### src/rtl/bridge_pkg.sv
// Shared types and constants for the AHB2APB bridge: AHB encodings, address map
// and the state enum shared with bridge_apb_controller.
package bridge_pkg;

    localparam int          WIDTH    = 32;
    localparam int          SLAVES   = 4;
    localparam logic [31:0] CFG_ADDR = 32'h0000_0004;

    // Address map: HADDR[15:12] selects the region, internal space tops out at 0x008
    localparam logic [3:0]  REGION_INTERNAL = 4'h0;
    localparam logic [3:0]  REGION_TIMER    = 4'h1;
    localparam logic [3:0]  REGION_INTC     = 4'h2;
    localparam logic [3:0]  REGION_REMAP    = 4'h3;
    localparam logic [3:0]  REGION_SLAVE4   = 4'h4;
    localparam logic [11:0] INTERNAL_TOP    = 12'h008;

    localparam int FLAG_TIMER  = 0;
    localparam int FLAG_INTC   = 1;
    localparam int FLAG_REMAP  = 2;
    localparam int FLAG_SLAVE4 = 3;

    typedef enum logic [1:0] {
        TRANS_IDLE   = 2'b00,
        TRANS_BUSY   = 2'b01,
        TRANS_NONSEQ = 2'b10,
        TRANS_SEQ    = 2'b11
    } htrans_t;

    typedef enum logic [2:0] {
        BURST_SINGLE = 3'd0,
        BURST_INCR   = 3'd1,
        BURST_WRAP4  = 3'd2,
        BURST_INCR4  = 3'd3,
        BURST_WRAP8  = 3'd4,
        BURST_INCR8  = 3'd5,
        BURST_WRAP16 = 3'd6,
        BURST_INCR16 = 3'd7
    } hburst_t;

    typedef enum logic [1:0] {
        RESP_OKAY  = 2'b00,
        RESP_ERROR = 2'b01,
        RESP_RETRY = 2'b10,
        RESP_SPLIT = 2'b11
    } hresp_t;

    typedef enum logic [1:0] {
        OKAY = 2'd0,
        ERR1 = 2'd1,
        ERR2 = 2'd2
    } err_state_t;

    typedef enum logic [2:0] {
        ST_IDLE     = 3'd0,
        ST_READ     = 3'd1,
        ST_WWAIT    = 3'd2,
        ST_WRITE    = 3'd3,
        ST_WRITEP   = 3'd4,
        ST_WENABLE  = 3'd5,
        ST_WENABLEP = 3'd6,
        ST_RENABLE  = 3'd7
    } apb_state_t;

    // Beats remaining after the first beat of a fixed-length burst
    function automatic logic [3:0] burst_last_beat(input hburst_t burst);
        logic [3:0] beats;
        case (burst)
            BURST_WRAP4,  BURST_INCR4:  beats = 4'd3;
            BURST_WRAP8,  BURST_INCR8:  beats = 4'd7;
            BURST_WRAP16, BURST_INCR16: beats = 4'd15;
            default:                    beats = 4'd0;
        endcase
        return beats;
    endfunction

endpackage

### src/rtl/bridge_burst_addr_gen.sv
// Next-beat address (INCR or WRAP boundary) and remaining-beat counter for
// the transfer currently held in the address-phase registers.
module bridge_burst_addr_gen #(
    parameter int WIDTH = bridge_pkg::WIDTH
) (
    input  logic             HCLK,
    input  logic             HRESETn,
    input  logic             accept,
    input  logic [1:0]       htrans,
    input  logic [2:0]       hburst,
    input  logic [WIDTH-1:0] addr_d1,
    input  logic [2:0]       size_reg,
    output logic [WIDTH-1:0] inc_addr,
    output logic [3:0]       beats_left
);
    import bridge_pkg::*;

    hburst_t          burst_r;
    logic [3:0]       beats_r;
    logic [WIDTH-1:0] bytes_s;
    logic [WIDTH-1:0] next_s;
    logic [WIDTH-1:0] mask_s;
    logic [WIDTH-1:0] inc_addr_s;

    // Burst type and beat count follow each accepted transfer; NONSEQ restarts the count
    always_ff @(posedge HCLK or negedge HRESETn) begin
        if (!HRESETn) begin
            burst_r <= BURST_SINGLE;
            beats_r <= 4'd0;
        end else if (accept) begin
            burst_r <= hburst_t'(hburst);
            if (htrans == TRANS_NONSEQ) begin
                beats_r <= burst_last_beat(hburst_t'(hburst));
            end else if (beats_r != 4'd0) begin
                beats_r <= beats_r - 4'd1;
            end
        end
    end

    // Wrapping bursts keep the bits above the wrap block; an all-ones mask gives plain increment
    always_comb begin
        bytes_s = WIDTH'(1'b1) << size_reg;
        next_s  = addr_d1 + bytes_s;
        case (burst_r)
            BURST_WRAP4:  mask_s = (bytes_s << 2) - WIDTH'(1'b1);
            BURST_WRAP8:  mask_s = (bytes_s << 3) - WIDTH'(1'b1);
            BURST_WRAP16: mask_s = (bytes_s << 4) - WIDTH'(1'b1);
            default:      mask_s = {WIDTH{1'b1}};
        endcase
        inc_addr_s = (addr_d1 & ~mask_s) | (next_s & mask_s);
    end

    assign inc_addr   = inc_addr_s;
    assign beats_left = beats_r;

endmodule

### src/rtl/bridge_ahb_slave_if.sv
// AHB-side front end of the AHB2APB bridge: transfer qualification, address/data
// pipeline, APB slave decode, internal config register and ERROR response.
module bridge_ahb_slave_if #(
    parameter int          WIDTH    = bridge_pkg::WIDTH,
    parameter int          SLAVES   = bridge_pkg::SLAVES,
    parameter logic [31:0] CFG_ADDR = bridge_pkg::CFG_ADDR
) (
    input  logic             HCLK,
    input  logic             HRESETn,
    input  logic             HSEL,
    input  logic [31:0]      HADDR,
    input  logic [1:0]       HTRANS,
    input  logic             HWRITE,
    input  logic [2:0]       HSIZE,
    input  logic [2:0]       HBURST,
    input  logic [WIDTH-1:0] HWDATA,
    input  logic             HREADY_IN,
    output logic             valid,
    output logic             HWRITE_REG,
    output logic [2:0]       HSIZE_REG,
    output logic [WIDTH-1:0] HADDR_REG_D1,
    output logic [WIDTH-1:0] HADDR_REG_D2,
    output logic [WIDTH-1:0] HADDR_REG_D3,
    output logic [WIDTH-1:0] HWDATA_REG,
    output logic [WIDTH-1:0] INC_ADDR,
    output logic [WIDTH-1:0] CONFIG_REG_DATA,
    output logic             flag_timer,
    output logic             flag_interruptc,
    output logic             flag_remap_pause_controller,
    output logic             flag_slave4,
    output logic [3:0]       burst_beats_left,
    output logic [1:0]       HRESP,
    output logic             HREADY_ERR
);
    import bridge_pkg::*;

    logic              accept_s;
    logic              internal_s;
    logic              mapped_s;
    logic              err_start_s;
    logic [SLAVES-1:0] flags_dec_s;

    logic              hwrite_r;
    logic [2:0]        hsize_r;
    logic [WIDTH-1:0]  d1_r;
    logic [WIDTH-1:0]  d2_r;
    logic [WIDTH-1:0]  d3_r;
    logic [WIDTH-1:0]  hwdata_r;
    logic [WIDTH-1:0]  cfg_r;
    logic [SLAVES-1:0] flags_r;
    logic              wr_pend_r;
    logic              cfg_pend_r;
    err_state_t        err_state_r;
    hresp_t            hresp_r;
    logic              hready_err_r;

    assign accept_s    = HSEL & HTRANS[1] & HREADY_IN;
    assign err_start_s = accept_s & ~mapped_s;
    assign valid       = accept_s & mapped_s & (err_state_r != ERR1);

    // Address decode: internal window or one APB slave region, anything else is unmapped
    always_comb begin
        internal_s  = (HADDR[31:12] == 20'h0_0000) && (HADDR[11:0] <= INTERNAL_TOP);
        flags_dec_s = '0;
        case (HADDR[15:12])
            REGION_TIMER:  flags_dec_s[FLAG_TIMER]  = 1'b1;
            REGION_INTC:   flags_dec_s[FLAG_INTC]   = 1'b1;
            REGION_REMAP:  flags_dec_s[FLAG_REMAP]  = 1'b1;
            REGION_SLAVE4: flags_dec_s[FLAG_SLAVE4] = 1'b1;
            default:       flags_dec_s = '0;
        endcase
        mapped_s = internal_s | (|flags_dec_s);
    end

    // Address-phase capture on every accepted transfer
    always_ff @(posedge HCLK or negedge HRESETn) begin
        if (!HRESETn) begin
            hwrite_r <= 1'b0;
            hsize_r  <= 3'd0;
            d1_r     <= '0;
            flags_r  <= '0;
        end else if (accept_s) begin
            hwrite_r <= HWRITE;
            hsize_r  <= HSIZE;
            d1_r     <= WIDTH'(HADDR);
            flags_r  <= flags_dec_s;
        end
    end

    // Free-running address delay line for the downstream controller
    always_ff @(posedge HCLK or negedge HRESETn) begin
        if (!HRESETn) begin
            d2_r <= '0;
            d3_r <= '0;
        end else begin
            d2_r <= d1_r;
            d3_r <= d2_r;
        end
    end

    // Data phase: a write accepted last cycle completes once HREADY_IN is high
    always_ff @(posedge HCLK or negedge HRESETn) begin
        if (!HRESETn) begin
            hwdata_r   <= '0;
            cfg_r      <= '0;
            wr_pend_r  <= 1'b0;
            cfg_pend_r <= 1'b0;
        end else if (HREADY_IN) begin
            if (wr_pend_r) begin
                hwdata_r <= HWDATA;
            end
            if (cfg_pend_r) begin
                cfg_r <= HWDATA;
            end
            wr_pend_r  <= accept_s & HWRITE;
            cfg_pend_r <= accept_s & HWRITE & (HADDR == CFG_ADDR);
        end
    end

    // Two-cycle ERROR response; ERR2 may chain straight into another ERR1
    always_ff @(posedge HCLK or negedge HRESETn) begin
        if (!HRESETn) begin
            err_state_r  <= OKAY;
            hresp_r      <= RESP_OKAY;
            hready_err_r <= 1'b1;
        end else begin
            case (err_state_r)
                ERR1: begin
                    err_state_r  <= ERR2;
                    hresp_r      <= RESP_ERROR;
                    hready_err_r <= 1'b1;
                end
                OKAY, ERR2: begin
                    if (err_start_s) begin
                        err_state_r  <= ERR1;
                        hresp_r      <= RESP_ERROR;
                        hready_err_r <= 1'b0;
                    end else begin
                        err_state_r  <= OKAY;
                        hresp_r      <= RESP_OKAY;
                        hready_err_r <= 1'b1;
                    end
                end
                default: begin
                    err_state_r  <= OKAY;
                    hresp_r      <= RESP_OKAY;
                    hready_err_r <= 1'b1;
                end
            endcase
        end
    end

    bridge_burst_addr_gen #(
        .WIDTH (WIDTH)
    ) u_burst_addr_gen (
        .HCLK       (HCLK),
        .HRESETn    (HRESETn),
        .accept     (accept_s),
        .htrans     (HTRANS),
        .hburst     (HBURST),
        .addr_d1    (d1_r),
        .size_reg   (hsize_r),
        .inc_addr   (INC_ADDR),
        .beats_left (burst_beats_left)
    );

    assign HWRITE_REG                  = hwrite_r;
    assign HSIZE_REG                   = hsize_r;
    assign HADDR_REG_D1                = d1_r;
    assign HADDR_REG_D2                = d2_r;
    assign HADDR_REG_D3                = d3_r;
    assign HWDATA_REG                  = hwdata_r;
    assign CONFIG_REG_DATA             = cfg_r;
    assign flag_timer                  = flags_r[FLAG_TIMER];
    assign flag_interruptc             = flags_r[FLAG_INTC];
    assign flag_remap_pause_controller = flags_r[FLAG_REMAP];
    assign flag_slave4                 = flags_r[FLAG_SLAVE4];
    assign HRESP                       = hresp_r;
    assign HREADY_ERR                  = hready_err_r;

endmodule

### config.mk
export PLATFORM = ihp-sg13g2
export DESIGN_NAME = bridge_ahb_slave_if
export DESIGN_NICKNAME = d
export VERILOG_FILES = /design/src/rtl/bridge_pkg.sv /design/src/rtl/bridge_burst_addr_gen.sv /design/src/rtl/bridge_ahb_slave_if.sv
export SDC_FILE = /design/constraint.sdc
export NUM_CORES = 1
export LEC_CHECK = 0
export BUFFER_PORTS_ARGS = -buffer_cell sg13g2_buf_4
export CORE_MARGIN = 18
export CORE_UTILIZATION = 40
export CTS_CLUSTER_SIZE = 8
export DETAILED_ROUTE_END_ITERATION = 7
export GPL_TIMING_DRIVEN = 0
export PLACE_DENSITY = 0.78
export SLEW_MARGIN = 10
export SYNTH_ARGS = -nofsm -noshare
export SYNTH_HDL_FRONTEND = slang
export SYNTH_SLANG_ARGS = --single-unit
### constraint.sdc
create_clock -name HCLK -period 4.3 [get_ports HCLK]
set_input_delay 0.86 -clock HCLK [delete_from_list [all_inputs] [get_ports HCLK]]
set_output_delay 0.86 -clock HCLK [all_outputs]
set_load 0.01 [all_outputs]
### ihp-sg13g2_excerpts/config.mk
# From ihp-sg13g2/config.mk (excerpt)
# A value set with ?= is a default, which the design's own settings replace.
export DONT_USE_CELLS += \
sg13g2_lgcp_1 \
sg13g2_sighold \
sg13g2_slgcp_1 \
sg13g2_dfrbp_2
export MIN_ROUTING_LAYER    ?= Metal2
export MAX_ROUTING_LAYER    ?= Metal5
### ihp-sg13g2_excerpts/tech.lef
# From ihp-sg13g2/lef/sg13g2_tech.lef (excerpt)
LAYER Metal1
  TYPE ROUTING ;
  DIRECTION HORIZONTAL ;
  PITCH 0.42 ;
  WIDTH 0.16 ;
END Metal1
LAYER Metal2
  TYPE ROUTING ;
  DIRECTION VERTICAL ;
  PITCH 0.48 ;
  WIDTH 0.20 ;
END Metal2
LAYER Metal3
  TYPE ROUTING ;
  DIRECTION HORIZONTAL ;
  PITCH 0.42 ;
  WIDTH 0.20 ;
END Metal3
LAYER Metal4
  TYPE ROUTING ;
  DIRECTION VERTICAL ;
  PITCH 0.48 ;
  WIDTH 0.20 ;
END Metal4
LAYER Metal5
  TYPE ROUTING ;
  DIRECTION HORIZONTAL ;
  PITCH 0.42 ;
  WIDTH 0.20 ;
END Metal5
# From ihp-sg13g2/lef/sg13g2_stdcell.lef (excerpt)
SITE CoreSite
  CLASS CORE ;
  SIZE 0.48 BY 3.78 ;
END CoreSite
### ihp-sg13g2_excerpts/setRC.tcl
# From ihp-sg13g2/setRC.tcl (excerpt)
# kohm/um and pF/um, for estimates until the routed wires are extracted.
set_layer_rc -layer Metal2 -resistance 2.53519E-03 -capacitance 1.69121E-04
set_layer_rc -layer Metal3 -resistance 1.54329E-03 -capacitance 1.82832E-04
set_layer_rc -layer Metal4 -resistance 6.31424E-04 -capacitance 1.66454E-04
set_layer_rc -layer Metal5 -resistance 6.84051E-04 -capacitance 8.57431E-05
set_wire_rc -signal -resistance 2.07259E-03 -capacitance 1.73072E-04
set_wire_rc -clock -resistance 2.48603E-03 -capacitance 1.44812E-04
### ihp-sg13g2_excerpts/cells.lib
/* Excerpt of the cell library that the flow read, with its values unchanged. Cells: for some kinds
   of gate, the type with the most instances after synthesis of run 1. It also covers part of the
   worst setup path after synthesis of run 1. Some of that path's arcs have their delay table, with
   only the index points near the path's slews and loads. Of an arc's conditions, only those that
   set its delay on the path are kept. Everything else is left out. */
/* ihp-sg13g2/lib/sg13g2_stdcell_typ_1p20V_25C.lib */
library (sg13g2_stdcell_typ_1p20V_25C) {
  delay_model : table_lookup;
  capacitive_load_unit (1,pf);
  leakage_power_unit : "1pW";
  time_unit : "1ns";
  voltage_unit : "1V";
  nom_temperature : 25;
  nom_voltage : 1.2;
  operating_conditions (sg13g2_stdcell_typ_1p20V_25C) {
    process : 1;
    temperature : 25;
    voltage : 1.2;
  }
  lu_table_template (TIMING_DELAY_7x7ds1) {
    variable_1 : input_net_transition;
    variable_2 : total_output_net_capacitance;
  }
  cell (sg13g2_a22oi_1) {
    area : 10.8486;
    pin (Y) {
      direction : "output";
      function : "!((A1*A2)+(B1*B2))";
      max_capacitance : 0.3;
      timing () {
        related_pin : "A1";
        timing_sense : negative_unate;
        timing_type : combinational;
        when : "(A2 * B1)";
        cell_fall (TIMING_DELAY_7x7ds1) {
          index_1 ("0.0966, 0.174");
          index_2 ("0.001, 0.0234");
          values ( \
            "0.0760862, 0.181709", \
            "0.0964667, 0.219119" \
          );
        }
      }
    }
    pin (A1) {
      direction : "input";
      capacitance : 0.00310361;
    }
    pin (A2) {
      direction : "input";
      capacitance : 0.00309569;
    }
    pin (B1) {
      direction : "input";
      capacitance : 0.00303787;
    }
    pin (B2) {
      direction : "input";
      capacitance : 0.00301539;
    }
  }
  cell (sg13g2_buf_1) {
    area : 7.2576;
    cell_leakage_power : 110.317;
    pin (X) {
      direction : "output";
      function : "A";
      max_capacitance : 0.3;
    }
    pin (A) {
      direction : "input";
      capacitance : 0.00226339;
    }
  }
  cell (sg13g2_dfrbpq_1) {
    area : 48.9888;
    cell_leakage_power : 510.516;
    pin (Q) {
      direction : "output";
      function : "IQ";
      max_capacitance : 0.3;
    }
    pin (CLK) {
      direction : "input";
      capacitance : 0.00276968;
    }
    pin (D) {
      direction : "input";
      capacitance : 0.00141962;
    }
    pin (RESET_B) {
      direction : "input";
      capacitance : 0.00508666;
    }
    ff (IQ,IQN) {
      clear : "RESET_B'";
      clocked_on : "CLK";
      next_state : "D";
    }
  }
  cell (sg13g2_mux2_1) {
    area : 18.144;
    cell_leakage_power : 246.339;
    pin (X) {
      direction : "output";
      function : "(!S*A0)+(S*A1)";
      max_capacitance : 0.3;
    }
    pin (A0) {
      direction : "input";
      capacitance : 0.00278055;
    }
    pin (A1) {
      direction : "input";
      capacitance : 0.00288461;
    }
    pin (S) {
      direction : "input";
      capacitance : 0.00505031;
    }
  }
  cell (sg13g2_nand2_1) {
    area : 7.2576;
    cell_leakage_power : 81.2456;
    pin (Y) {
      direction : "output";
      function : "!(A*B)";
      max_capacitance : 0.3;
    }
    pin (A) {
      direction : "input";
      capacitance : 0.00288593;
    }
    pin (B) {
      direction : "input";
      capacitance : 0.00297812;
    }
  }
  cell (sg13g2_nand3_1) {
    area : 9.072;
    pin (Y) {
      direction : "output";
      function : "!(A*B*C)";
      max_capacitance : 0.3;
      timing () {
        related_pin : "C";
        timing_sense : negative_unate;
        timing_type : combinational;
        cell_fall (TIMING_DELAY_7x7ds1) {
          index_1 ("0.0186, 0.0966, 0.174");
          index_2 ("0.001, 0.0234");
          values ( \
            "0.0571511, 0.192513", \
            "0.0828929, 0.223763", \
            "0.099889, 0.250183" \
          );
        }
      }
    }
    pin (A) {
      direction : "input";
      capacitance : 0.00287977;
    }
    pin (B) {
      direction : "input";
      capacitance : 0.00300949;
    }
    pin (C) {
      direction : "input";
      capacitance : 0.00297917;
    }
  }
  cell (sg13g2_nor3_1) {
    area : 9.072;
    pin (Y) {
      direction : "output";
      function : "!(A+B+C)";
      max_capacitance : 0.3;
      timing () {
        related_pin : "A";
        timing_sense : negative_unate;
        timing_type : combinational;
        cell_rise (TIMING_DELAY_7x7ds1) {
          index_1 ("0.0186, 0.0966");
          index_2 ("0.001, 0.0234");
          values ( \
            "0.0767666, 0.275602", \
            "0.10234, 0.302984" \
          );
        }
      }
    }
    pin (A) {
      direction : "input";
      capacitance : 0.00301098;
    }
    pin (B) {
      direction : "input";
      capacitance : 0.00302226;
    }
    pin (C) {
      direction : "input";
      capacitance : 0.00289876;
    }
  }
  cell (sg13g2_nor4_1) {
    area : 10.8864;
    pin (Y) {
      direction : "output";
      function : "!(A+B+C+D)";
      max_capacitance : 0.3;
      timing () {
        related_pin : "A";
        timing_sense : negative_unate;
        timing_type : combinational;
        cell_rise (TIMING_DELAY_7x7ds1) {
          index_1 ("0.0186, 0.0966");
          index_2 ("0.001, 0.0234");
          values ( \
            "0.11587, 0.382602", \
            "0.141161, 0.408673" \
          );
        }
      }
    }
    pin (A) {
      direction : "input";
      capacitance : 0.00298675;
    }
    pin (B) {
      direction : "input";
      capacitance : 0.003003;
    }
    pin (C) {
      direction : "input";
      capacitance : 0.00297233;
    }
    pin (D) {
      direction : "input";
      capacitance : 0.00283259;
    }
  }
  cell (sg13g2_o21ai_1) {
    area : 9.072;
    cell_leakage_power : 126.64;
    pin (Y) {
      direction : "output";
      function : "!((A1+A2)*B1)";
      max_capacitance : 0.3;
    }
    pin (A1) {
      direction : "input";
      capacitance : 0.00337155;
    }
    pin (A2) {
      direction : "input";
      capacitance : 0.0033406;
    }
    pin (B1) {
      direction : "input";
      capacitance : 0.00320963;
    }
  }
}
Cells and area after synthesis of run 1, for the excerpt's cell types
{ "synth_cells_by_type": {"columns": ["cell", "n", "total_area_um2"], "rows": [
  ["dfrbpq_1", 181, 8867.0],
  ["mux2_1", 94, 1705.5],
  ["o21ai_1", 39, 353.8],
  ["nand2_1", 29, 210.5],
  ["buf_1", 25, 181.4],
  ["nand3_1", 22, 199.6],
  ["nor3_1", 10, 90.7],
  ["nor4_1", 8, 87.1],
  ["a22oi_1", 5, 54.2],
  ["types not in the excerpt (22)", 143, 1531.4],
  ["all cells", 556, 13281.2]
]} }

Cell delays on the worst setup path before layout of run 1
OpenSTA, ideal clock, no wires.
{ "synth_launch": {"kind": "input port to output port", "input_arrival_ns": 0.8600} }
{ "synth_path_arcs": {"columns": ["cell", "arc", "edge_in_out", "input_transition_ns", "load_pF", "cell_delay_ns"], "rows": [
  ["nor4_1", "A->Y", "fall->rise", 0.0000, 0.0031, 0.1348],
  ["nand3_1", "C->Y", "rise->fall", 0.1145, 0.0030, 0.0999],
  ["nor3_1", "A->Y", "fall->rise", 0.0653, 0.0062, 0.1384],
  ["a22oi_1", "A1->Y", "rise->fall", 0.1216, 0.0056, 0.1054],
  ["nor3_1", "A->Y", "fall->rise", 0.0750, 0.0100, 0.1757]
]} }
{ "synth_capture": {"arrival_ns": 1.5142, "required_time_ns": 3.4400, "setup_slack_ns": 1.9258} }

==> impl_results.md, run 1 <==
* CP Class: flop to output pin
* Number of resized instances in the post-cts repair step at 0
* Startpoint of the lowest-slack hold path: HADDR_REG_D2[4]
* Final-stage net count at 1,017
* Buffer depth of the longest clock path at 3
* MaxCap Viol Count at 0
* WHS Path Cells at 0
* Root buf cell: sg13g2_buf_8
* Fin util at 0.597
* Placeable Area at 32,300 µm²
* DRC Markers at 0
* H-tree depth reported by CTS at 5
* Vias in the first global route at about 5,900
* Average wire length per cell after detail routing at around 36 µm
* Mapped Cells at 556
* Antenna diode count at 0
* Clock tree from TritonCTS: built
* Maximum number of pins on one net before global-route repair at 17
* Number of well taps at 0
* First-pass GRT wire length at between 40,000 and 50,000 µm
* Number of warnings reported in the yosys synthesis log at 1
* Max Freq at between 300 and 400 MHz
* PnR worst setup slack at between 1 and 1.5 ns
* Worst EP required at ~3.4 ns
* Leak pwr at around 1000 nW
* Number of flip-flops and latches in the synthesized netlist at 181
* Remaining number of nets flagged by the antenna check after routing at 0
* Via density at 5.86
* Number of core rows at between 40 and 50
* Total power per unit cell area at around 280 nW/µm²
* Data arrival at the endpoint of the critical path at roughly 2.2 ns
* Layout cell share with drive strength beyond 1 at 0.361
* Total standard cell area after synthesis at about 13,000 µm²
* Violations in the final reports: max-fanout violations
* Number of max-fanout violations in the final report at 1
* Routability congestion estimate at roughly 0.57
* Post-Synthesis Net Count at between 600 and 700
* Synthesized area per cell at about 24 µm²
* Depth of the most critical reg-to-reg path at 4
* Iteration-0 DRC Markers at ~240
* Total global routing overflow at 0
* Gr usage total at 0.0935
* Tightest Hold Check Type: flop to flop
* Critical Path Sink Type: output pin
* Total negative slack at 0 ns
* Count of different cell masters after synthesis at 31
* CTS sink cnt at 181
* Post-CTS Setup Bufs at 0
* Number of detailed-route iterations in the first pass at 4
* Number of antenna violations at the first check in global routing at 0
* Reg2reg end: CONFIG_REG_DATA[18]
* Number of hold-slack violations in the final timing report at 0
* IO buf count at approximately 280
* Part of the Yosys area used for sequential elements at 0.668
* Clock insertion delay at the later pin of the skew report at between 0.3 and 0.4 ns
* Setup slack on the worst flop-to-flop path at between 3 and 4 ns
* Worst Hold Path EP: HADDR_REG_D3[4]
* Worst-case headroom to the max-slew limit at 0.862
* Launching element type of the critical path: flop
* Clock period minus final worst setup slack at about 3 ns
* I/O pin count at 285
* Worst clock skew at approximately 0.0051 ns
* Worst-margin pin slew at approximately 0.35 ns
* Final number of setup-violating endpoints at 0
* Status: finished with violations
* RSZ-0062 raised after global routing: false
* Effective utilization at floorplan at 0.411
* Number of buffers inserted during clock tree synthesis at a little under 50
* Via count at 5,561
* Total die area at between 40,000 and 50,000 µm²
* Startpoint of the most critical register-to-register path: cfg_pend_r
* Wire length after detailed routing at around 34,000 µm
* CTS clock-pin slew for the worst setup and hold paths at roughly 0.030 ns
* Die X-Extent at approximately 220 µm
* Area overhead of the layout relative to synthesis at 45.4%
* Crit share post-route at 0.718
* Chip height at roughly 220 µm
* Max-slew violation total from the final report at 0
* Setup Slack @ Placement at approximately 1.2 ns
* Hold-fix buffer count after cts at 0
* Largest voltage drop on the vdd net at approximately 4.3 mV
* Placed wire-length estimate at about 27,000 µm
* Critical path peak fanout at 8
synth_stat cells:
library cell,instances,share of area
sg13g2_tielo,1,0.00055
sg13g2_nand2b_1,4,0.0027
sg13g2_o21ai_1,39,0.027
sg13g2_and3_1,3,0.0029
sg13g2_and2_1,16,0.011
sg13g2_or2_1,3,0.0020
sg13g2_nand3b_1,2,0.0019
sg13g2_a221oi_1,3,0.0033
sg13g2_and4_1,3,0.0033
sg13g2_buf_4,1,0.0011
sg13g2_nor2b_2,1,0.00096
sg13g2_or4_1,1,0.0011
sg13g2_nand4_1,11,0.0090
sg13g2_buf_8,2,0.0036
sg13g2_buf_1,25,0.014
sg13g2_nand3_1,22,0.015
sg13g2_a21oi_1,11,0.0075
sg13g2_dfrbpq_1,181,0.67
sg13g2_a22oi_1,5,0.0041
sg13g2_mux2_1,94,0.13
sg13g2_nor2b_1,9,0.0061
sg13g2_nor3_1,10,0.0068
sg13g2_buf_2,7,0.0048
sg13g2_xor2_1,10,0.011
sg13g2_nor2_1,11,0.0060
sg13g2_inv_1,16,0.0066
sg13g2_a21oi_2,1,0.0011
sg13g2_xnor2_1,23,0.025
sg13g2_nor4_1,8,0.0066
sg13g2_nand2_1,29,0.016
sg13g2_a21o_1,4,0.0038
per-stage QoR:
step	total power, W	instance area [µm²]	hold WS (ns)	std cells
after CTS	0.00538	19300	0.204	949
after detailed placement	0.00373	17700	0.198	889
after global routing	0.00553	19300	0.211	949
final	0.00536	19300	0.206	949
after global placement	0.00370	17400	0.197	838
after floorplan	0.00309	13300	0.217	556
layout by cell type (no fill, tap or decap), types with 5 or more instances in the layout:
master,instances
sg13g2_and2_1,16
sg13g2_o21ai_1,39
sg13g2_buf_2,7
sg13g2_nor2_1,11
sg13g2_buf_1,76
sg13g2_nand3_1,22
sg13g2_mux2_1,94
sg13g2_dfrbpq_1,181
sg13g2_a22oi_1,5
sg13g2_a21oi_1,11
sg13g2_nand4_1,11
sg13g2_buf_8,35
sg13g2_xnor2_1,23
sg13g2_buf_16,16
sg13g2_inv_1,27
sg13g2_nor3_1,10
sg13g2_xor2_1,10
sg13g2_nor4_1,8
sg13g2_nor2b_1,9
sg13g2_nand2_1,29
sg13g2_buf_4,283
worst max-delay path by stage:
stage	start	endpoint	slack [ns]	cells after the start
after floorplan	HADDR[18]	valid	1.93	5
after global placement	HADDR[18]	valid	1.27	7
after detailed placement	HADDR[18]	valid	1.24	7
after CTS	HSIZE_REG[0]	INC_ADDR[20]	1.17	11
after global routing	HSIZE_REG[0]	INC_ADDR[20]	0.98	11
final	HSIZE_REG[0]	INC_ADDR[30]	1.21	11
worst max-delay path, stage by stage, from the launching register on:
cell and delay [ns]:
sg13g2_dfrbpq_1 0.20, sg13g2_buf_8 0.09, sg13g2_buf_1 0.17, sg13g2_a21oi_2 0.09, sg13g2_o21ai_1 0.20, sg13g2_nand3_1 0.12, sg13g2_a221oi_1 0.21, sg13g2_buf_2 0.15
sg13g2_buf_1 0.19, sg13g2_nand4_1 0.17, sg13g2_xnor2_1 0.13, sg13g2_buf_4 0.13
per-layer routing:
layer	up-vias	part of all wire	track usage	wire, µm
Metal2	2618	0.51	0.223	17500
Metal1	2870	-	-	-
Metal5	-	0	0	0
Metal3	73	0.47	0.157	16000
Metal4	0	0.015	0.000923	508
logic make-up (layout without fill, tap and decap cells):
group,count (synthesis),after routing,synth area share
AOI/OAI and AO/OA,63,63,0.0464
xor gates and xnor gates,33,33,0.0361
buffers and inverters,51,444,0.0296
DFF,181,181,0.668
muxes,94,94,0.128
other,1,1,0.000546
and+or+nand+nor,133,133,0.0913
sequential cells by signal (all words and copies together) (netlist names), 4 cells and up:
| register | count |
|---|---|
| CONFIG_REG_DATA | 32 |
| HADDR_REG_D1 | 32 |
| HADDR_REG_D2 | 32 |
| HADDR_REG_D3 | 32 |
| HWDATA_REG | 32 |
| flags_r | 4 |
| u_burst_addr_gen.beats_left | 4 |
area by class of cell:
cell class	count	area, µm²
Clock buffer	49	1500
Timing Repair Buffer	333	4460
Buffer	35	307
Sequential cell	181	8870
Inverter	16	87.1
Fill cell	1559	13000
Tie cell	1	7.26
Clock inverter	11	59.9
Multi-Input combinational cell	323	4010
power breakdown:
part	total, W	internal, W	switching (W)
combinational	0.000921	0.000533	0.000388
sequential	0.00279	0.00265	0.000141
clock	0.00165	0.00111	0.000538
total	0.00536	0.00429	0.00107
No activity file was read; power rests on OpenSTA's default activity.
==> run 2: changes to the inputs <==
ABC_AREA = 1   (was not set)
clock period = 3.2 ns   (was 4.3 ns; I/O delays follow)
==> run 2 against run 1 <==
Net effect: the run still ends with max-fanout violations unresolved; sequential cell count unchanged; clock skew grew 0.0021 ns; register-to-register slack got worse by 1.2 ns; sequential power is 33% higher; total power rose by 32%; critical path type unchanged; largest cell class unchanged.
==> impl_results.md, run 2 <==
* Via count at roughly 6,500
* Most frequent cells after synthesis: sg13g2_dfrbpq_1, sg13g2_nand2_1, sg13g2_o21ai_1, sg13g2_inv_1, sg13g2_nor2_1
* Worst EP required at ~2.6 ns
* CP Class: flop to output pin
* Total negative slack at 0 ns
* Synthesized area per cell at ~19 µm²
* Leading cell type in the layout, fill and taps excluded: sg13g2_buf_4
* First-pass GRT wire length at 52,900 µm
* Remaining number of nets flagged by the antenna check after routing at 0
* Net Switching at 0.00144 W
* Worst clock skew at approximately 0.0072 ns
* Clock power frac at 0.315
* Synthesized-area fraction occupied by xor and xnor cells at 0.0261
* Metal4 track demand over resource at 0.00508
* Number of antenna violations at the first check in global routing at 0
* Die X-Extent at about 220 µm
* Critical path peak fanout at 4
* Switching share of power at 0.203
* H-tree depth reported by CTS at 5
* Total power per unit cell area at about 360 nW/µm²
* Placeable Area at between 30,000 and 40,000 µm²
* Antenna diode count at 0
* Leak pwr at slightly above 1000 nW
* Fin util at 0.599
* Largest voltage drop on the vdd net at roughly 7 mV
* Via density at about 5.7
* Buffer depth of the longest clock path at 3
* Area taken by multi-input logic gates at 3700 µm²
* Clock insertion delay at the later pin of the skew report at between 0.3 and 0.4 ns
* Clock period minus final worst setup slack at between 3 and 4 ns
* Launching element type of the critical path: flop
* Chip height at 219 µm
* Total standard cell area after synthesis at 13,300 µm²
* DRC Markers at 0
* Number of detailed-route iterations in the first pass at 5
* MaxCap Viol Count at 0
* Number of flip-flops and latches in the synthesized netlist at ~180
* CTS clock-pin slew for the worst setup and hold paths at roughly 0.030 ns
* Critical Path Sink Type: output pin
* Busiest grt layer: Metal2
* Final-stage net count at roughly 1,200
* Top-count cell post-synth: sg13g2_dfrbpq_1
* Part of the power in registers at 0.522
* Final number of setup-violating endpoints at 0
* Mapped Cells at around 710
* Number of well taps at 0
* Number of warnings reported in the yosys synthesis log at 1
* Total die area at approximately 48,000 µm²
* Clock tree from TritonCTS: built
* Multiplexer share of the synthesized area at 0.0163
* Combinational family with the most area after synthesis: simple AND/OR/NAND/NOR gates
* Max-slew violation total from the final report at 0
* Vias in the first global route at 6,690
* Part of the Yosys area used for sequential elements at 0.665
* Effective utilization at floorplan at 0.404
* Data arrival at the endpoint of the critical path at 2.48 ns
* Count of different cell masters after synthesis at 29
* Average wire length per cell after detail routing at ~32 µm
* Area fraction in compound gates after synthesis at 0.0945
* I/O pin count at approximately 290
* Total global routing overflow at 0
* Status: finished with violations
* Layout cell share with drive strength beyond 1 at 0.314
* Crit share post-route at 0.974
* Placed wire-length estimate at roughly 29,000 µm
* Metal3 layer usage reported by global route at 0.155
* Post-Synthesis Net Count at roughly 800
* Maximum number of pins on one net before global-route repair at 17
* Metal2 Track Usage GR at 0.249
* Post-layout total power at around 0.0071 W
* Share of synthesized cell area in and, or, nand and nor gates at 0.138
* Area overhead of the layout relative to synthesis at 48.2%
* Root buf cell: sg13g2_buf_8
* Most frequently used flop master after synthesis: sg13g2_dfrbpq_1
* Routability congestion estimate at 0.552
* Number of hold-slack violations in the final timing report at 0
* Placed insts at 1,044
* Number of standard cells in the final layout excluding fillers at around 1,100
* Wire length after detailed routing at 36,100 µm
* Proportion of power drawn by combinational gates at 0.164
* Worst-case headroom to the max-slew limit at 0.826
* Iteration-0 DRC Markers at about 510
* Number of max-fanout violations in the final report at 1
* Share of Yosys cell area claimed by the top area cell type at 0.665
* Worst-margin pin slew at about 0.44 ns
* IO buf count at approximately 280
* RSZ-0062 raised after global routing: true
* Most used cells in the layout excluding fill and tap cells: sg13g2_buf_4, sg13g2_dfrbpq_1, sg13g2_nand2_1
* Register Area at about 8900 µm²
* Internal portion of total power at approximately 0.0056 W
* Tightest Hold Check Type: flop to flop
* Leading area contributor after synthesis: sg13g2_dfrbpq_1
* Violations in the final reports: max-fanout violations
* Number of buffers inserted during clock tree synthesis at between 40 and 50
* Number of core rows at 48
* Max Freq at 321 MHz
* Cell types with the largest area share after synthesis: sg13g2_dfrbpq_1, sg13g2_o21ai_1, sg13g2_nand2_1
* Fill count at ~1,700
* Gr usage total at 0.0996
* CTS sink cnt at between 150 and 200
## run 2: cell types whose count changed after synthesis, moves of 6 or more
cell            before  now
sg13g2_nor2_1       11   38
sg13g2_o21ai_1      39  100
sg13g2_buf_2         7    0
sg13g2_nand3_1      22   16
sg13g2_xor2_1       10    3
sg13g2_inv_1        16   96
sg13g2_nand2_1      29  124
sg13g2_a21oi_1      11   26
sg13g2_and2_1       16    0
sg13g2_mux2_1       94   12
## run 2: final cells by class
| type | instances | area share |
|---|---|---|
| Multi-Input combinational cell | 401 | 0.187 |
| Sequential cell | 181 | 0.449 |
| Buffer | 24 | 0.0107 |
| Clock buffer | 49 | 0.0761 |
| Clock inverter | 11 | 0.00303 |
| Tie cell | 1 | 0.000367 |
| Timing Repair Buffer | 375 | 0.244 |
| Inverter | 99 | 0.0291 |
## run 2: cell families after synthesis
group                     Yosys count
AOI/OAI and AO/OA                 136
and+or+nand+nor                   229
other                               1
buffers and inverters             124
muxes                              12
DFF                               181
xor gates and xnor gates           24
## run 2: worst paths after layout
| kind | startpoint | to | slack (ns) | cells past startpoint |
|---|---|---|---|---|
| setup / recovery | HSIZE_REG[1] | INC_ADDR[7] | 0.08 | 26 |
| hold / removal | HADDR_REG_D2[5] | HADDR_REG_D3[5] | 0.20 | 0 |
| setup reg to reg | cfg_pend_r | CONFIG_REG_DATA[13] | 2.00 | 7 |
| hold reg to reg | HADDR_REG_D2[5] | HADDR_REG_D3[5] | 0.20 | 0 |
| max in group asynchronous | HRESETn | CONFIG_REG_DATA[31] | 1.58 | 6 |
| min in group asynchronous | HRESETn | HADDR_REG_D3[11] | 0.82 | 3 |
## run 2: power by group through the flow
stage / sequential, W / clock [W] / combinational (W)
after global placement: 0.00371 / 0 / 0.00110
after floorplan: 0.00373 / 0 / 0.000309
final: 0.00370 / 0.00223 / 0.00116
after detailed placement: 0.00371 / 0 / 0.00114
after global routing: 0.00373 / 0.00234 / 0.00125
after CTS: 0.00369 / 0.00224 / 0.00116
## run 2: routing by layer
metal	routed length [µm]	part of all wire
Metal2	19000	0.53
Metal3	16000	0.44
Metal4	1070	0.030
Metal5	19	0.00053
## run 2: what timing repair did
item,CTS,global route
hold endpoints to repair,0,0
endpoints found under the setup margin,15,14
hold buffers,0,0
resized for setup,4,11
setup buffers,26,14
pin swaps,6,9
## run 2: metrics by stage
step                      hold WS, ns  instance area [µm²]  setup WS, ns
after global placement          0.198                17400        -0.108
after floorplan                 0.217                13300         0.476
after CTS                       0.190                19600        0.0162
final                           0.202                19800        0.0835
after detailed placement        0.198                17800        -0.277
after global routing            0.196                19800        -0.128
## run 2: worst max-delay path: stages, from the launching register on
cell and delay [ns]:
sg13g2_dfrbpq_2 0.20, sg13g2_buf_16 0.09, sg13g2_inv_16 0.02, sg13g2_nor3_2 0.11
sg13g2_nor2_2 0.05, sg13g2_o21ai_1 0.11, sg13g2_nand3_1 0.11, sg13g2_nand2_2 0.07
sg13g2_nand2_2 0.07, sg13g2_nand2_2 0.05, sg13g2_nand3_1 0.11, sg13g2_buf_1 0.10
sg13g2_buf_1 0.07, sg13g2_buf_1 0.07, sg13g2_buf_1 0.06, sg13g2_buf_1 0.06
sg13g2_buf_1 0.07, sg13g2_buf_1 0.07, sg13g2_buf_1 0.07, sg13g2_buf_1 0.07
sg13g2_buf_1 0.07, sg13g2_buf_1 0.06, sg13g2_buf_1 0.06, sg13g2_buf_1 0.07
sg13g2_nand3b_1 0.05, sg13g2_o21ai_1 0.08, sg13g2_buf_4 0.10
==> run 3: changes to the inputs <==
clock period = 2.9 ns   (was 3.2 ns; I/O delays follow)
==> run 3 against run 2 <==
Net effect: the run ends with max-fanout violations, negative setup slack unresolved; die area unchanged; sequential power increased by 10%; clock skew is 0.0010 ns lower; via count up 6.3%; non-clock buffer count grew 56; critical path depth up 2; worst setup slack worse by 0.54 ns; global-route usage rose by 0.21 points; largest cell class unchanged.
==> impl_results.md, run 3 (same netlist as run 2, synthesis figures left out) <==
* Status: finished with violations
* Violations in the final reports: max-fanout violations, negative setup slack
* Number of max-fanout violations in the final report at 1
* Vias in the first global route at 6,863
* Clock period minus final worst setup slack at 3.36 ns
* Tightest Hold Check Type: flop to flop
* Critical path peak fanout at 6
* Placed insts at 1,044
* Placeable Area at around 33,000 µm²
* Max-slew violation total from the final report at 0
* Die X-Extent at 219 µm
* PnR worst setup slack at -0.457 ns
* CTS clock-pin slew for the worst setup and hold paths at 0.03 ns
* DRT Metal2 WL at approximately 20,000 µm
* Gr usage total at 0.102
* Most used cells in the layout excluding fill and tap cells: sg13g2_buf_4, sg13g2_dfrbpq_1, sg13g2_buf_1
* Worst stage delay on the critical path at between 0.2 and 0.25 ns
* Via density at between 5 and 6
* Top cell family by delay on the critical path: buffers and inverters
* Launching element type of the critical path: flop
* Worst-case headroom to the max-slew limit at 0.876
* Leak pwr at about 1000 nW
* CTS sink cnt at between 150 and 200
* Number of core rows at between 40 and 50
* RSZ-0062 raised after global routing: true
* Largest voltage drop on the vdd net at between 9 and 10 mV
* Wire length after detailed routing at between 30,000 and 40,000 µm
* Area overhead of the layout relative to synthesis at 51.6%
* MaxCap Viol Count at 0
* Final-stage net count at 1,265
* Worst-margin pin slew at ~0.31 ns
* Layout cell share with drive strength beyond 1 at 0.310
* Clock insertion delay at the later pin of the skew report at 0.37 ns
* Number of buffers and inverters on the critical path at 21
* Max Freq at roughly 300 MHz
* Total global routing overflow at 0
* Effective utilization at floorplan at 0.404
* Startpoint of the most critical register-to-register path: cfg_pend_r
* IO buf count at ~280
* Buffer depth of the longest clock path at 3
* CP Class: flop to output pin
* Remaining number of nets flagged by the antenna check after routing at 0
* Crit path max-delay cell type: sg13g2_dfrbpq_2
* DRC Markers at 0
* I/O pin count at 285
* Iteration-0 DRC Markers at 643
* Routed length on Metal3 at 16,500 µm
* Antenna diode count at 0
* Root buf cell: sg13g2_buf_8
* Total power per unit cell area at 390 nW/µm²
* Placed instance area at between 15,000 and 20,000 µm²
* Number of standard cells in the final layout excluding fillers at approximately 1,200
* Most repeated library cell on the critical path: sg13g2_buf_1
* First-pass GRT wire length at about 54,000 µm
* Number of antenna violations at the first check in global routing at 0
* Setup Slack @ Placement at -0.517 ns
* Hold-fix buffer count after cts at 0
* Crit share post-route at 1.16
* Placed wire-length estimate at 28,800 µm
* Routed Metal4 length at 1920 µm
* Fin util at 0.612
* Fill count at roughly 1,600
* Total die area at around 48,000 µm²
* Critical Path Sink Type: output pin
* Number of well taps at 0
* Maximum number of pins on one net before global-route repair at 17
* Data arrival at the endpoint of the critical path at 2.78 ns
* Clock tree from TritonCTS: built
* Worst clock skew at just over 0.006 ns
* Leading cell type in the layout, fill and taps excluded: sg13g2_buf_4
* Chip height at approximately 220 µm
* Number of hold-slack violations in the final timing report at 0
* Critical path launch point: HSIZE_REG[2]
* Worst EP required at ~2.3 ns
* Number of detailed-route iterations in the first pass at 5
* Average wire length per cell after detail routing at between 30 and 40 µm
* Number of buffers inserted during clock tree synthesis at 49
* Final number of setup-violating endpoints at 17
* Startpoint of the lowest-slack hold path: HADDR_REG_D2[12]
* Routability congestion estimate at about 0.55
* H-tree depth reported by CTS at 5
* Via count at 6,879
* Post-route design area at just over 20,000 µm²
-- run 3: layer usage --
| layer | global-route usage | vias to the layer above | part of all wire |
|---|---|---|---|
| Metal5 | 0 | - | 0.00089 |
| Metal1 | - | 3403 | - |
| Metal4 | 0.00554 | 11 | 0.050 |
| Metal3 | 0.158 | 259 | 0.43 |
| Metal2 | 0.255 | 3206 | 0.52 |
-- run 3: power breakdown --
group,total [W],switching (W),internal [W]
logic,0.00133,0.000610,0.000724
clock network,0.00246,0.000814,0.00165
registers,0.00408,0.000200,0.00388
-- run 3: area by class of cell --
class                           instances  area (µm²)  share of cell area
Tie cell                                1        7.26            0.000359
Buffer                                 23         167             0.00826
Sequential cell                       181        8870               0.439
Clock buffer                           49        1500              0.0744
Clock inverter                         11        59.9             0.00296
Timing Repair Buffer                  432        5300               0.262
Inverter                               99         572              0.0283
Multi-Input combinational cell        401        3730               0.185
-- run 3: metrics by stage --
stage	hold WS (ns)	power, W	TNS, ns
finish	0.202	0.00788	-3.23
global route	0.195	0.00813	-7.23
CTS	0.190	0.00785	-0.944
detailed placement	0.198	0.00536	-4.37
global placement	0.198	0.00531	-2.57
floorplan	0.217	0.00446	0
-- run 3: worst paths after layout --
path                                        to  slack (ns)  cells past startpoint
max in group asynchronous  CONFIG_REG_DATA[16]        1.33                      6
hold / removal                HADDR_REG_D3[12]        0.20                      0
hold reg to reg               HADDR_REG_D3[12]        0.20                      0
setup reg to reg           CONFIG_REG_DATA[13]        1.69                      7
setup / recovery                   INC_ADDR[4]       -0.46                     28
min in group asynchronous     HADDR_REG_D3[11]        0.76                      3
-- run 3: worst reg2reg max path: cells and delay by family, from the launching register on --
kind	cells	stage delay [ns]
compound gates	1	0.07
buf+inv	4	0.65
flops	1	0.18
simple gates	2	0.17
-- run 3: repair_timing --
item,in CTS,in global routing
resized for setup,15,17
setup endpoints to repair,18,24
pin swaps,9,13
setup buffers,53,55
